$ cat config.mk
export PLATFORM = ihp-sg13g2
export DESIGN_NAME = gate4_sweep_ctrl
export DESIGN_NICKNAME = d
export VERILOG_FILES = /design/src/rtl/gate4_sweep_ctrl.sv
export SDC_FILE = /design/constraint.sdc
export NUM_CORES = 1
export LEC_CHECK = 0
export BUFFER_PORTS_ARGS = -buffer_cell sg13g2_buf_4
export CELL_PAD_IN_SITES_DETAIL_PLACEMENT = 0
export CELL_PAD_IN_SITES_GLOBAL_PLACEMENT = 2
export CORE_MARGIN = 20
export CORE_UTILIZATION = 35
export DETAILED_ROUTE_END_ITERATION = 7
export PLACE_DENSITY = 0.88
export SLEW_MARGIN = 0
export SYNTH_ARGS = -nofsm -noshare
export SYNTH_HDL_FRONTEND = slang
export SYNTH_SLANG_ARGS = --single-unit
export TNS_END_PERCENT = 1
$ cat constraint.sdc
create_clock -name i_clk -period 1.2 [get_ports i_clk]
set_input_delay 0.24 -clock i_clk [delete_from_list [all_inputs] [get_ports i_clk]]
set_output_delay 0.24 -clock i_clk [all_outputs]
set_load 0.05 [all_outputs]
$ cat src/rtl/gate4_sweep_ctrl.sv
// Exhaustive 4-input gate tester: walks vectors 0..15, holds each for SETTLE_CYCLES,
// then compares the gate output against a latched truth table and reports mismatches.
module gate4_sweep_ctrl #(
    parameter int unsigned SETTLE_CYCLES = 4
) (
    input  logic        i_clk,
    input  logic        i_rst_n,
    input  logic        i_start,
    input  logic        i_abort,
    input  logic [15:0] i_truth,
    input  logic        i_f,
    output logic        o_a,
    output logic        o_b,
    output logic        o_c,
    output logic        o_d,
    output logic        o_busy,
    output logic        o_done,
    output logic        o_pass,
    output logic [4:0]  o_err_cnt,
    output logic [3:0]  o_first_err_vec,
    output logic        o_first_err_valid
);

    localparam logic [7:0] SETTLE_LAST = 8'(SETTLE_CYCLES - 1);

    typedef enum logic [1:0] {
        IDLE,
        SETTLE,
        SAMPLE,
        DONE
    } state_t;

    state_t      state_q, state_d;
    logic [3:0]  vec_q, vec_d;
    logic [7:0]  cnt_q, cnt_d;
    logic [15:0] truth_q, truth_d;
    logic [4:0]  err_cnt_q, err_cnt_d;
    logic [3:0]  first_vec_q, first_vec_d;
    logic        first_valid_q, first_valid_d;
    logic        pass_q, pass_d;
    logic        mismatch;

    always_ff @(posedge i_clk or negedge i_rst_n) begin
        if (!i_rst_n) begin
            state_q       <= IDLE;
            vec_q         <= 4'd0;
            cnt_q         <= 8'd0;
            truth_q       <= 16'd0;
            err_cnt_q     <= 5'd0;
            first_vec_q   <= 4'd0;
            first_valid_q <= 1'b0;
            pass_q        <= 1'b0;
        end else begin
            state_q       <= state_d;
            vec_q         <= vec_d;
            cnt_q         <= cnt_d;
            truth_q       <= truth_d;
            err_cnt_q     <= err_cnt_d;
            first_vec_q   <= first_vec_d;
            first_valid_q <= first_valid_d;
            pass_q        <= pass_d;
        end
    end

    assign mismatch = (i_f != truth_q[vec_q]);

    always_comb begin
        state_d       = state_q;
        vec_d         = vec_q;
        cnt_d         = cnt_q;
        truth_d       = truth_q;
        err_cnt_d     = err_cnt_q;
        first_vec_d   = first_vec_q;
        first_valid_d = first_valid_q;
        pass_d        = pass_q;

        case (state_q)
            IDLE: begin
                if (i_start) begin
                    truth_d       = i_truth;
                    vec_d         = 4'd0;
                    cnt_d         = 8'd0;
                    err_cnt_d     = 5'd0;
                    first_valid_d = 1'b0;
                    state_d       = SETTLE;
                end
            end
            SETTLE: begin
                if (i_abort) begin
                    state_d = IDLE;
                    vec_d   = 4'd0;
                    cnt_d   = 8'd0;
                    pass_d  = 1'b0;
                end else if (cnt_q == SETTLE_LAST) begin
                    cnt_d   = 8'd0;
                    state_d = SAMPLE;
                end else begin
                    cnt_d = cnt_q + 8'd1;
                end
            end
            SAMPLE: begin
                // Abort wins: the compare of this cycle is dropped entirely.
                if (i_abort) begin
                    state_d = IDLE;
                    vec_d   = 4'd0;
                    cnt_d   = 8'd0;
                    pass_d  = 1'b0;
                end else begin
                    if (mismatch) begin
                        err_cnt_d = err_cnt_q + 5'd1;
                        if (!first_valid_q) begin
                            first_vec_d   = vec_q;
                            first_valid_d = 1'b1;
                        end
                    end
                    if (vec_q == 4'd15) begin
                        state_d = DONE;
                        pass_d  = (err_cnt_d == 5'd0);
                    end else begin
                        vec_d   = vec_q + 4'd1;
                        state_d = SETTLE;
                    end
                end
            end
            DONE: begin
                state_d = IDLE;
                vec_d   = 4'd0;
            end
            default: begin
                state_d = IDLE;
            end
        endcase
    end

    assign o_busy            = (state_q == SETTLE) || (state_q == SAMPLE);
    assign o_done            = (state_q == DONE);
    assign o_a               = o_busy & vec_q[3];
    assign o_b               = o_busy & vec_q[2];
    assign o_c               = o_busy & vec_q[1];
    assign o_d               = o_busy & vec_q[0];
    assign o_pass            = pass_q;
    assign o_err_cnt         = err_cnt_q;
    assign o_first_err_vec   = first_vec_q;
    assign o_first_err_valid = first_valid_q;

endmodule

==> run summary, run 1 <==
Metal3 Use GR -> 8.313%
Max Cap Viol -> 0
max-fanout violation count -> 0
initial DRC count -> 100
vias -> 1586
max frequency -> 751.7 MHz
gr ovfl total -> 0
Yosys reg bits -> 41
WL Metal3 -> 3.215 mm
Critical Path RT -> 1.30 ns
PD cells -> 969.7 mW/mm2
Worst setup SP type -> flop
Syn-to-layout area delta -> 26.48%
most frequent cells in the layout -> 44 x buf_4, 39 x dfrbpq_1, 20 x mux2_1, 20 x buf_1, 15 x nand2_1
leading area contributor after synthesis -> dfrbpq_1
leak pwr -> 368.9 nW
core area -> 0.01010 mm2
first-pass GRT wire length -> 10.76 mm
violated checks -> setup timing
synth top area cells -> dfrbpq_1 54%, mux2_1 9.7%, mux4_1 5.1%, nand2_1 3.1%, nand3_1 2.9%
final cycle utilization of the critical path -> 110.9%
final hold viol count -> 0
Avg Vias per Cell -> 5.852
Global Route Usage Sum -> 4.853%
WHS Path Cells -> 2
Worst-path clk slew -> 0.05 ns
CTS H-tree depth -> 3
post-synthesis sequential area ratio -> 53.90%
minimum clock period -> 1.330 ns
hold buffer count at CTS -> 0
min-delay worst type -> input port to flop
NumNets Final -> 287
1st-pass router iterations -> 4
Placer Congestion -> 0.5084
final worst slack -> -0.1303 ns
Max-slew headroom -> 88.86%
status -> finished with violations
setup violators final -> 11
Metal4 WL -> 52 um
Num CTS Buffers -> 9
Slew Limit Fails -> 0
Syn Area/Cell -> 19.31 um2
GRT Metal2 Usage -> 11.44%
arrival time worst endpoint -> 1.43 ns
actual slew at the worst max-slew pin -> 0.2794 ns
post-DR wirelength/cell -> 25.16 um
Die Wd -> 143.2 um
antenna fix cells -> 0
tapcell count -> 0
# DRC -> 0
post-place setup slack -> -0.1731 ns
RSZ-0062 raised after global routing -> true
worst r2r path cells -> 9
Clock Sinks -> 41
Rows -> 26
commonest non-fill, non-tap cell in the layout -> buf_4
hold slack -> 0.1730 ns
Die Y-Extent -> 143.2 um
clock root buffer -> buf_4
Metal4 Use GR -> 0%
TritonCTS clock tree -> built
Worst Path Max Fanout -> 5
Ports -> 38
DRT antenna net count -> 0
Die Area -> 0.02050 mm2
Cells after Synth -> 193
Final HPWL DP -> 5.286 mm
Metal2 wire length -> 3.551 mm
largest net degree at the start of global routing -> 9
top-area cell type share of the netlist area -> 53.90%
share of cells above drive strength 1 -> 23.99%
Clk Latency, worst-skew pair -> 0.23 ns
Net Count, Synth -> 214
utilization after layout -> 46.69%
critical path type -> flop to flop
Post-Synthesis Cell Area -> 0.003727 mm2
Clock Skew -> 0.004966 ns
initial core utilization -> 36.92%
Setup crit end kind -> flop
vias in the first global route -> 1730
number of buffers added on ports -> 37
Max clock buf depth -> 2
initial antenna violation count -> 0
Distinct cells, synth -> 26
worst vdd ir -> 0.008832 V
final wirelength -> 6.819 mm
gr busiest metal -> Metal2
YS warnings -> 1
==> flip-flops by register name, indices dropped and copies added, names as in the netlist <==
name               flops
o_err_cnt              5
o_first_err_vec        4
o_first_err_valid      1
state_q                2
o_pass                 1
truth_q               16
cnt_q                  8
vec_q                  4
==> critical path: stages, from the launching register on <==
cell	delay, ns
dfrbpq_2	0.20
buf_8	0.09
mux4_1	0.22
mux4_1	0.20
xor2_1	0.10
buf_2	0.12
buf_1	0.07
buf_2	0.07
nand2_2	0.07
a22oi_1	0.08
==> metal layers <==
metal / vias to the layer above / share of wire (%)
Metal1: 874 / -
Metal2: 696 / 52
Metal3: 16 / 47
Metal4: 0 / 0.76
Metal5: - / 0
==> worst paths after layout <==
path                       slack, ns      endpoint  startpoint
max                            -0.13  o_err_cnt[0]    vec_q[2]
min                             0.17    state_q[1]     i_abort
max reg2reg                    -0.13  o_err_cnt[0]    vec_q[2]
min reg2reg                     0.30      cnt_q[7]    cnt_q[7]
max in group asynchronous       0.68      cnt_q[4]     i_rst_n
min in group asynchronous       0.22      vec_q[0]     i_rst_n
==> stage by stage <==
stage | TNS [ns] | total power [mW] | cell area [um2] | instances
after floorplan | -0.5780 | 3.398 | 3727 | 193
after global placement | -1.059 | 3.851 | 4438 | 250
after detailed placement | -1.509 | 3.855 | 4438 | 250
after CTS | -1.595 | 4.519 | 4672 | 269
after global routing | -1.989 | 4.780 | 4714 | 271
final | -1.057 | 4.571 | 4714 | 271
==> what timing repair did <==
action | 4_1_cts | 5_1_grt
setup buffers | 3 | 2
gates resized for setup | 10 | 5
endpoints found under the setup margin | 16 | 15
pin swaps | 5 | 6
==> power by group <==
part,switching (mW),internal (mW),total (mW)
logic,0.645,0.747,1.39
registers,0.170,2.40,2.57
clock network,0.320,0.293,0.613
==> cells by family (layout without fill, tap and decap cells) <==
kind of cell / after synthesis / after routing / share of synthesized area [%]
flops: 41 / 41 / 53.90
mux: 25 / 25 / 14.85
xor+xnor: 5 / 5 / 1.948
compound gates: 24 / 24 / 6.081
buf+inv: 15 / 93 / 3.067
simple gates: 83 / 83 / 20.16
==> Yosys cell counts <==
cell type	number
and2_1	5
nand4_1	6
dfrbpq_1	41
and3_1	3
nand3b_1	1
nand2b_1	10
a22oi_1	5
and4_1	1
nor4_1	2
nor2_1	9
a21oi_1	7
nor2b_1	7
nand2_1	16
buf_1	6
nand3_1	12
buf_8	1
o21ai_1	12
inv_1	7
or4_1	1
or3_1	1
xor2_1	5
or2_1	4
mux4_1	5
buf_2	1
nor3_1	5
mux2_1	20
==> cell type report <==
class | count | area, um2
inverter | 7 | 38.10
fill | 587 | 5382
timing repair buffer | 70 | 876.4
clock buffer | 9 | 130.6
clock inverter | 7 | 38.10
multi-input combinational | 137 | 1618
sequential | 41 | 2012
Note: power is estimated with default switching activity, not from simulation.
==> inputs of run 2 (changes only) <==
CORE_MARGIN = default   (was 20)
clock period = 1.12 ns   (was 1.2 ns; I/O delays follow)
==> run 2 against run 1 <==
Compared with the run above: the flow still finishes with violations (setup timing); combinational power increased by 24%; cell count rose by 7.0%; register-to-register slack lost 0.07 ns; via count is 4.7% higher; utilization increased by 1.9 points; die area shrank 6.9%; wire length up 3.2%; highest routed layer unchanged.
==> run summary, run 2 (same netlist as run 1, synthesis figures left out) <==
status -> finished with violations
violated checks -> setup timing
Placer Congestion -> 0.4998
post-DR wirelength/cell -> 24.27 um
final cycle utilization of the critical path -> 117.8%
Clock Skew -> 0.008368 ns
antenna fix cells -> 0
final std cells w/o fill -> 290
Die Area -> 0.01910 mm2
CP dominant cell by count -> mux4_1
final hold viol count -> 0
Setup crit end kind -> flop
Slew Limit Fails -> 0
cell internal pwr -> 3.846 mW
slowest stage delay, CP -> 0.22 ns
clock root buffer -> buf_4
Worst setup SP type -> flop
Max clock buf depth -> 2
cell count after placement -> 270
initial core utilization -> 36.92%
tapcell count -> 0
P_sw -> 1.282 mW
Slowest-stage cell, CP -> mux4_1
actual slew at the worst max-slew pin -> 0.2673 ns
sw frac -> 25.00%
DRT antenna net count -> 0
share of total power in combinational logic -> 33.6%
Fin Setup TNS -> -2.358 ns
vias -> 1661
Critical Path RT -> 1.23 ns
max frequency -> 757.7 MHz
worst vdd ir -> 0.01799 V
Biggest register -> truth_q
Num CTS Buffers -> 9
critical path type -> flop to flop
core area -> 0.01010 mm2
Max Cap Viol -> 0
Largest register FFs -> 16
gr ovfl total -> 0
Clk Latency, worst-skew pair -> 0.23 ns
min-delay worst type -> input port to flop
Max-slew headroom -> 89.34%
PD cells -> 1046 mW/mm2
final worst slack -> -0.1997 ns
NumNets Final -> 306
Worst-path clk slew -> 0.04 ns
number of buffers added on ports -> 37
Worst Path Max Fanout -> 5
initial DRC count -> 78
largest net degree at the start of global routing -> 9
share of cells above drive strength 1 -> 20.69%
initial antenna violation count -> 0
setup violators final -> 16
final wirelength -> 7.037 mm
Syn-to-layout area delta -> 31.55%
Die Wd -> 138.2 um
Avg Vias per Cell -> 5.728
crit-path cells -> buf_8 > mux4_1 > mux4_1 > xor2_1 > nand3_1 > buf_4 > mux2_1
hold buffer count at CTS -> 0
Flop pwr share -> 53.5%
vias in the first global route -> 1772
Clk network pwr share -> 12.8%
Final HPWL DP -> 5.518 mm
CTS H-tree depth -> 3
Die Y-Extent -> 138.2 um
Global Route Usage Sum -> 5.355%
most frequent cells in the layout -> 42 x buf_4, 42 x buf_1, 39 x dfrbpq_1
arrival time worst endpoint -> 1.43 ns
leak pwr -> 355.1 nW
Ports -> 38
max-fanout violation count -> 0
minimum clock period -> 1.320 ns
Clock Sinks -> 41
1st-pass router iterations -> 4
first-pass GRT wire length -> 11.40 mm
TritonCTS clock tree -> built
Rows -> 26
# DRC -> 0
RSZ-0062 raised after global routing -> true
run 2: cell count changes in the layout (fill, tap and decap cells not counted):
| cell | previous run | this run |
|---|---|---|
| nand2_2 | 1 | 0 |
| or2_2 | 1 | 0 |
| buf_4 | 44 | 42 |
| or2_1 | 3 | 4 |
| buf_8 | 6 | 11 |
| nand2_1 | 15 | 16 |
| buf_1 | 20 | 42 |
| buf_2 | 9 | 3 |
run 2: worst paths after layout:
path                       depth (start not counted)  slack (ns)                 end  startpoint
setup / recovery                                   7       -0.20  o_first_err_vec[0]    vec_q[2]
hold / removal                                     2        0.18          truth_q[6]  i_truth[6]
setup reg to reg                                   7       -0.20  o_first_err_vec[0]    vec_q[2]
hold reg to reg                                    1        0.31            cnt_q[7]    cnt_q[7]
max in group asynchronous                          2        0.60            cnt_q[6]     i_rst_n
min in group asynchronous                          1        0.20          truth_q[7]     i_rst_n
run 2: timing repair:
item / 4_1_cts / 5_1_grt
endpoints found under the setup margin: 16 / 23
gates resized for setup: 13 / 2
pin swaps: 11 / 1
setup buffers: 4 / 0
run 2: power by group through the flow:
| stage | Sequential [mW] | Clock, mW | Combinational [mW] |
|---|---|---|---|
| 2_1_floorplan | 2.83 | 0 | 0.815 |
| 3_3_place_gp | 2.78 | 0 | 1.49 |
| 3_5_place_dp | 2.77 | 0 | 1.52 |
| 4_1_cts | 2.75 | 0.678 | 1.70 |
| 5_1_grt | 2.78 | 0.755 | 1.88 |
| 6_report | 2.75 | 0.658 | 1.72 |
run 2: per-stage QoR:
stage	setup WS (ns)	hold WS (ns)	utilization, %	area (um2)	total power [mW]
global route	-0.2756	0.1604	48.56	4903	5.420
finish	-0.1997	0.1842	48.56	4903	5.128
detailed placement	-0.2196	0.2903	45.49	4592	4.295
global placement	-0.1835	0.2857	45.49	4592	4.269
CTS	-0.1778	0.1754	48.42	4888	5.130
floorplan	-0.1548	0.2699	-	3727	3.641
run 2: cell type report:
class | instances | area, um2
fill | 602 | 5193
inverter | 7 | 38.10
timing repair buffer | 89 | 1071
multi-input combinational | 137 | 1613
sequential | 41 | 2012
clock inverter | 7 | 38.10
clock buffer | 9 | 130.6
run 2: critical path, delay by kind of cell, from the launching register on:
family	cells	cell delay [ns]
simple gates	1	0.12
xor+xnor	1	0.14
buf+inv	2	0.20
flops	1	0.20
mux	3	0.55
run 2: metal layers:
metal,wire [um],global-route usage (%)
Metal2,3577,12.76
Metal4,105,0
Metal3,3354,9.088
Metal5,0,0
==> inputs of run 3 (changes only) <==
CORE_UTILIZATION = 41   (was 35)
PLACE_DENSITY = 0.95   (was 0.88)
clock period = 1.65 ns   (was 1.12 ns; I/O delays follow)
==> run 3 against run 2 <==
Compared with the run above: the flow now finishes without violations; utilization grew 3.1 points; non-clock buffer count shrank 38; die area shrank 11%; flip-flop and latch count is the same; sequential power shrank 32%; worst setup slack gained 0.37 ns; total power shrank 38%.
==> run summary, run 3 (same netlist as run 1, synthesis figures left out) <==
vias in the first global route -> 1731
Largest register FFs -> 16
largest net degree at the start of global routing -> 9
share of cells above drive strength 1 -> 18.25%
min-delay worst type -> input port to flop
leak pwr -> 284.4 nW
Max Cap Viol -> 0
setup violators final -> 0
Ports -> 38
Worst Path Max Fanout -> 8
Die Wd -> 130.3 um
Slew Limit Fails -> 0
vias -> 1530
Clock Skew -> 0.003289 ns
DP Area -> 0.004289 mm2
Die Area -> 0.01699 mm2
max-fanout violation count -> 0
final cycle utilization of the critical path -> 89.95%
clock root buffer -> buf_4
TritonCTS clock tree -> built
# DRC -> 0
Placer Congestion -> 0.5031
PD cells -> 713.5 mW/mm2
Finished Cell Area -> 0.004458 mm2
worst vdd ir -> 0.006417 V
DRT antenna net count -> 0
antenna fix cells -> 0
Worst-path clk slew -> 0.04 ns
minimum clock period -> 1.484 ns
WL Metal3 -> 3.167 mm
initial antenna violation count -> 0
core area -> 0.008622 mm2
Final HPWL DP -> 5.015 mm
initial core utilization -> 43.22%
Worst setup SP type -> flop
gr ovfl total -> 0
Syn-to-layout area delta -> 19.62%
NumNets Final -> 268
Metal2 wire length -> 3.223 mm
Max-slew headroom -> 87.94%
hold buffer count at CTS -> 0
final hold viol count -> 0
tapcell count -> 0
Post-CTS Setup Bufs -> 0
status -> finished clean
Biggest register -> truth_q
Clk Latency, worst-skew pair -> 0.23 ns
Clock Sinks -> 41
Die Y-Extent -> 130.3 um
Avg Vias per Cell -> 6.071
actual slew at the worst max-slew pin -> 0.3023 ns
# resized after CTS -> 0
first-pass GRT wire length -> 10.75 mm
post-DR wirelength/cell -> 25.66 um
RSZ-0062 raised after global routing -> false
final wirelength -> 6.466 mm
commonest non-fill, non-tap cell in the layout -> buf_4
critical path type -> flop to flop
initial DRC count -> 52
1st-pass router iterations -> 4
Num CTS Buffers -> 9
number of buffers added on ports -> 37
CTS H-tree depth -> 3
Pwr Total -> 3.181 mW
Setup crit end kind -> flop
utilization after layout -> 51.70%
max frequency -> 673.7 MHz
Max clock buf depth -> 2
Critical Path RT -> 1.77 ns
arrival time worst endpoint -> 1.60 ns
Global Route Usage Sum -> 5.684%
Metal4 WL -> 75 um
Rows -> 24
most frequent cells in the layout -> 46 x buf_4, 41 x dfrbpq_1, 20 x mux2_1
Fin Setup TNS -> 0 ns
Fill cells -> 491
==> run 3: changes by cell type in the layout (fill, tap and decap cells not counted), sizes merged <==
cell	before	now
buf	98	60
==> run 3: power breakdown <==
group	internal, mW	switching [mW]
clock network	0.213	0.228
logic	0.426	0.433
registers	1.74	0.141
==> run 3: layout make-up <==
type / count / area (um2) / area share, %
clock buffer: 9 / 130.6 / 2.930
clock inverter: 7 / 38.10 / 0.8547
inverter: 7 / 38.10 / 0.8547
multi-input combinational: 137 / 1604 / 35.98
sequential: 41 / 2009 / 45.05
timing repair buffer: 51 / 638.7 / 14.33
==> run 3: worst paths after layout <==
kind	startpoint	to	slack, ns	cells past startpoint
worst min-delay path	i_abort	state_q[1]	0.26	2
worst min register to register	cnt_q[7]	cnt_q[7]	0.30	1
worst max register to register	vec_q[2]	o_first_err_vec[2]	0.17	5
min in group asynchronous	i_rst_n	vec_q[3]	0.31	1
max in group asynchronous	i_rst_n	o_err_cnt[3]	1.05	2
worst max-delay path	vec_q[2]	o_first_err_vec[2]	0.17	5
==> run 3: routing by layer <==
metal | track usage, % | part of all wire, %
Metal3 | 9.595 | 49
Metal5 | 0 | 0
Metal4 | 0.08221 | 1.2
Metal2 | 13.54 | 50
==> run 3: metrics by stage <==
step | std cells | hold slack, ns | setup slack [ns]
after global routing | 252 | 0.2437 | 0.06471
after CTS | 252 | 0.2488 | 0.1467
after global placement | 236 | 0.2833 | 0.2126
after floorplan | 193 | 0.2699 | 0.3680
final | 252 | 0.2627 | 0.1658
after detailed placement | 236 | 0.2884 | 0.1687
==> run 3: worst max-delay path, cell delays in order (launching register included) <==
cell,delay [ns]
dfrbpq_1,0.34
mux4_1,0.29
mux4_1,0.20
xor2_1,0.12
nand3_1,0.23
mux2_1,0.19
